==> config.mk <==
export PLATFORM = asap7
export DESIGN_NAME = horloge_tick_receiver
export DESIGN_NICKNAME = d
export VERILOG_FILES = /design/src/rtl/horloge_pkg.sv /design/src/rtl/horloge_sync_edge.sv /design/src/rtl/horloge_tick_receiver.sv
export SDC_FILE = /design/constraint.sdc
export NUM_CORES = 1
export LEC_CHECK = 0
export BUFFER_PORTS_ARGS = -buffer_cell BUFx2_ASAP7_75t_R
export CORE_MARGIN = 1
export CORE_UTILIZATION = 40
export CORNER = WC
export CTS_BUF_LIST = BUFx16f_ASAP7_75t_R
export DETAILED_ROUTE_END_ITERATION = 6
export PLACE_DENSITY = 0.67
export SETUP_SLACK_MARGIN = 30.0
export SYNTH_ARGS = -nofsm -noshare
export SYNTH_HDL_FRONTEND = slang
export SYNTH_SLANG_ARGS = --single-unit
==> constraint.sdc <==
# times in ps, capacitances in fF
create_clock -name clock -period 620 [get_ports clock]
set_input_delay 93 -clock clock [delete_from_list [all_inputs] [get_ports clock]]
set_output_delay 93 -clock clock [all_outputs]
set_load 5 [all_outputs]
==> src/rtl/horloge_pkg.sv <==
// horloge_pkg: shared widths, limits and FSM state for the horloge tick receiver
package horloge_pkg;
  localparam int HOURS_W = 5;
  localparam int MIN_SEC_W = 6;
  localparam int MAX_HOURS = 23;
  localparam int MAX_MIN_SEC = 59;
  typedef enum logic {INIT, RUN} state_t;
endpackage

==> src/rtl/horloge_sync_edge.sv <==
// horloge_sync_edge: synchronizes toggle_in and emits a registered one-cycle tick per level change while armed
module horloge_sync_edge #(
  parameter int SYNC_STAGES = 2
) (
  input  logic clock,
  input  logic reset,
  input  logic toggle_in,
  input  logic arm,
  output logic tick
);
  logic [SYNC_STAGES-1:0] sync;
  logic last;
  // last follows the synchronized level even while disarmed, so arming never sees a stale level
  always_ff @(posedge clock)
    if (reset) begin
      sync <= '0;
      last <= 1'b0;
      tick <= 1'b0;
    end else begin
      sync <= {sync[SYNC_STAGES-2:0], toggle_in};
      last <= sync[SYNC_STAGES-1];
      tick <= arm & (sync[SYNC_STAGES-1] ^ last);
    end
endmodule

==> src/rtl/horloge_tick_receiver.sv <==
// horloge_tick_receiver: toggle-line tick receiver with seconds prescaler and hh:mm:ss clock; HORLOGE_ALARM_EN adds the hh:mm alarm
module horloge_tick_receiver
  import horloge_pkg::*;
#(
  parameter int SYNC_STAGES = 2,
  parameter int TICKS_PER_SECOND = 1
) (
  input  logic                 clock,
  input  logic                 reset,
  input  logic                 toggle_in,
  input  logic                 set_valid,
  output logic                 set_ready,
  input  logic [HOURS_W-1:0]   set_hours,
  input  logic [MIN_SEC_W-1:0] set_minutes,
  input  logic [MIN_SEC_W-1:0] set_seconds,
  output logic                 set_error,
  output logic [HOURS_W-1:0]   hours,
  output logic [MIN_SEC_W-1:0] minutes,
  output logic [MIN_SEC_W-1:0] seconds,
  output logic                 second_tick,
  output logic                 day_rollover
`ifdef HORLOGE_ALARM_EN
  ,
  input  logic                 alarm_enable,
  input  logic [HOURS_W-1:0]   alarm_hours,
  input  logic [MIN_SEC_W-1:0] alarm_minutes,
  output logic                 alarm
`endif
);
  localparam int PW = TICKS_PER_SECOND > 1 ? $clog2(TICKS_PER_SECOND) : 1;
  state_t state, state_n;
  logic [2:0] init_cnt;
  logic [PW-1:0] pre;
  logic raw_tick, inc, load, fields_ok, sec_w, min_w, hr_w;
  logic [HOURS_W-1:0] hours_n;
  logic [MIN_SEC_W-1:0] minutes_n, seconds_n;
  horloge_sync_edge #(.SYNC_STAGES(SYNC_STAGES)) u_sync (
    .clock(clock),
    .reset(reset),
    .toggle_in(toggle_in),
    .arm(state == RUN),
    .tick(raw_tick)
  );
  always_ff @(posedge clock)
    if (reset) begin
      state <= INIT;
      init_cnt <= '0;
    end else begin
      state <= state_n;
      init_cnt <= state == INIT ? init_cnt + 3'd1 : init_cnt;
    end
  always_comb state_n = (state == INIT && init_cnt == 3'(SYNC_STAGES)) ? RUN : state;
  assign set_ready = state == RUN;
  always_comb begin
    load = set_valid & set_ready;
    fields_ok = set_hours <= HOURS_W'(MAX_HOURS) && set_minutes <= MIN_SEC_W'(MAX_MIN_SEC)
             && set_seconds <= MIN_SEC_W'(MAX_MIN_SEC);
    inc = raw_tick && pre == PW'(TICKS_PER_SECOND - 1);
    sec_w = seconds == MIN_SEC_W'(MAX_MIN_SEC);
    min_w = minutes == MIN_SEC_W'(MAX_MIN_SEC);
    hr_w = hours == HOURS_W'(MAX_HOURS);
    seconds_n = sec_w ? '0 : seconds + 6'd1;
    minutes_n = !sec_w ? minutes : min_w ? '0 : minutes + 6'd1;
    hours_n = !(sec_w && min_w) ? hours : hr_w ? '0 : hours + 5'd1;
  end
  // a load handshake owns the cycle: any tick maturing alongside it is dropped
  always_ff @(posedge clock)
    if (reset) begin
      pre <= '0;
      hours <= '0;
      minutes <= '0;
      seconds <= '0;
      set_error <= 1'b0;
      second_tick <= 1'b0;
      day_rollover <= 1'b0;
    end else begin
      set_error <= load && !fields_ok;
      second_tick <= !load && inc;
      day_rollover <= !load && inc && sec_w && min_w && hr_w;
      if (load) begin
        if (fields_ok) begin
          pre <= '0;
          hours <= set_hours;
          minutes <= set_minutes;
          seconds <= set_seconds;
        end
      end else if (raw_tick) begin
        pre <= inc ? '0 : pre + PW'(1);
        if (inc) begin
          hours <= hours_n;
          minutes <= minutes_n;
          seconds <= seconds_n;
        end
      end
    end
`ifdef HORLOGE_ALARM_EN
  always_ff @(posedge clock)
    if (reset) alarm <= 1'b0;
    else alarm <= !load && inc && alarm_enable && seconds_n == '0
                  && minutes_n == alarm_minutes && hours_n == alarm_hours;
`endif
endmodule

==> impl_metrics.json <==
{
  "outcome": "finished clean",
  "rr_endpoint": "day_rollover",
  "final_common_cell": "BUFx2",
  "io_pins": 42,
  "top_layer_used": "M5",
  "fin_skew_ps": 3.38,
  "synth.cell_area_um2": 24.7,
  "path_clk_slew_ps": 13,
  "initial_core_util_pct": 42.0,
  "drive_above_1_share_pct": 34.0,
  "die_w_um": 9.86,
  "dieArea_um2": 97.1,
  "routed_wl_um": 499,
  "first_pass_iters": 2,
  "grt_util_all_layers_pct": 6.45,
  "cp_data_required_time_ps": 654,
  "wire_per_inst_um": 1.70,
  "die_h_um": 9.86,
  "rows": 28,
  "diodes": 0,
  "ys_seq_area_share_pct": 34.3,
  "drt_iter0_markers": 23,
  "area_delta_synth_final_pct": 19.8,
  "worstHoldPathType": "in -> reg",
  "clock_latency_ps": 55,
  "crit_start": "minutes[1]",
  "ant_nets": 0,
  "route.m3.wl_um": 227,
  "tns_ps": 0,
  "synth.top_cell.area_share_pct": 34.3,
  "worstMarginPinSlew_ps": 211,
  "netlist.top_cell.by_area": "DFFHQNx1",
  "avgSynthCellArea_um2": 0.119,
  "endpoint": "day_rollover",
  "cts_max_level": 2,
  "path_max_fanout": 6,
  "routabilityCongestion": 0.517,
  "clock_path_buffers": 2,
  "finalSetupViolations": 0,
  "reg2reg_slack_ps": 171,
  "rsz0062_at_grt": "false",
  "crit_type": "reg -> reg",
  "core_area_um2": 58.8,
  "ff2ff_path_depth": 5,
  "final_cell_mix": "BUFx2 (42), INVx1 (30), DFFHQNx1 (29)",
  "ys_warn_count": 1,
  "cts_setup_buffers": 0,
  "wl_m2_um": 200,
  "cts_tree": "built",
  "first_global_vias": 1841,
  "synthCells": 207,
  "finalMaxSlewViolations": 0,
  "cts-buffers-inserted": 5,
  "start_kind": "flip-flop",
  "cellPowerDensity_nw_per_um2": 4480,
  "cts-hold-fix-buffers": 0,
  "avgViaCountPerCell": 6.59,
  "grt_first_pass_wirelength_um": 805,
  "synth.area.top_cells": "DFFHQNx1 (34%), AO21x1 (6.4%), NOR2x1 (6.0%), BUFx2 (5.0%), INVx1 (4.8%)",
  "clockRootBuffer": "BUFx16f",
  "dp_hpwl_um": 367,
  "finalCritPeriodShare_pct": 72.5,
  "ys_seq_elements": 29,
  "grt_overflow": 0,
  "worst_slew_margin_rel_pct": 34.0,
  "grt_max_degree": 23,
  "async_reset_ff_share_pct": 0,
  "ys_types": 31,
  "hold_start": "toggle_in",
  "syn_nets": 228,
  "post-route-util_pct": 50.3,
  "min_period_ps": 449,
  "p_leak_nw": 390,
  "synth_top_flop_cell": "DFFHQNx1",
  "finalNetCount": 258,
  "cp.arrival_ps": 483,
  "cap_violations": 0,
  "via_count": 1936,
  "whs_ps": 70.9,
  "drc": 0,
  "cts_sinks": 29,
  "cts_resized": 0,
  "port_buffers": 41,
  "max_freq_ghz": 2.23,
  "crit-reg2reg-launch": "minutes[1]",
  "worstSetupEndpointType": "flip-flop",
  "max-vdd-ir-drop_uv": 2340,
  "routed-wl-m4_um": 49,
  "hold_viol": 0
}
## critical path, cell delays in order, from the launching register on
cell and delay (ps):
DFFHQNx1 106, OR4x1 74, OR3x1 69, OR5x1 77
OR5x2 86, INVx1 16
## how the worst min path moves through the flow
stage                     slack, ps             end  cells after the start
after floorplan                  72  u_sync.sync[1]                      1
after global placement           72  u_sync.sync[1]                      1
after detailed placement         73  u_sync.sync[1]                      1
after CTS                        70  u_sync.sync[0]                      2
after global routing             70  u_sync.sync[0]                      2
final                            71  u_sync.sync[0]                      2
## where the power goes
group / internal [mW] / switching (mW) / total (mW)
Clock: 0.0440 / 0.0188 / 0.0629
Combinational: 0.00898 / 0.0105 / 0.0197
Sequential: 0.0475 / 0.00229 / 0.0498
Total: 0.100 / 0.0316 / 0.132
## metrics by stage
| step | cell area (um2) | total power [mW] | setup WS [ps] | instances |
|---|---|---|---|---|
| finish | 29.6 | 0.132 | 171 | 294 |
| global route | 29.6 | 0.135 | 161 | 294 |
| CTS | 29.6 | 0.133 | 172 | 294 |
| detailed placement | 27.8 | 0.0705 | 169 | 286 |
| global placement | 27.8 | 0.0705 | 167 | 286 |
| floorplan | 24.7 | 0.0671 | 170 | 207 |
## metal layers
layer,global-route usage (%),up-vias
M6,0,0
M2,14.0,1017
M1,-,774
M4,3.33,21
M7,0,-
M3,11.7,124
M5,2.69,0
## logic make-up (layout without fill, tap and decap cells)
family / count (synthesis) / after routing / share of synthesized area, %
buffers and inverters: 47 / 78 / 11.2
XOR/XNOR: 3 / 3 / 1.95
flip-flops: 29 / 29 / 34.3
AND/OR/NAND/NOR: 72 / 72 / 27.5
AO/OA/AOI/OAI: 56 / 56 / 25.1
## sequential cells by signal (all words and copies together), names as in the netlist
register / cells
minutes: 6
seconds: 6
hours: 5
init_cnt: 3
u_sync.sync: 2
day_rollover: 1
pre: 1
second_tick: 1
set_error: 1
set_ready: 1
u_sync.last: 1
u_sync.tick: 1
## synth_stat cells, types with 3 or more instances
cell type and count:
NOR2x1 17, OA21x2 11, OAI21x1 5, DFFHQNx1 29, AOI21x1 5, OA211x2 5
AO21x1 18, BUFx2 17, OR5x1 4, OR4x1 3, AO32x1 8, INVx1 27
OR3x1 11, AND2x2 7, NAND2x1 8, AND4x1 4, AND3x1 12
## area by class of cell
type | count | area [um2]
well taps | 56 | 1.63
clock inverters | 3 | 0.131
fillers | 329 | 29.2
multi-input cells | 131 | 13.5
inverters | 28 | 1.24
clock buffers | 5 | 1.60
repair buffers | 42 | 3.06
flip-flops and latches | 29 | 8.46
(Power assumes the default switching activity.)
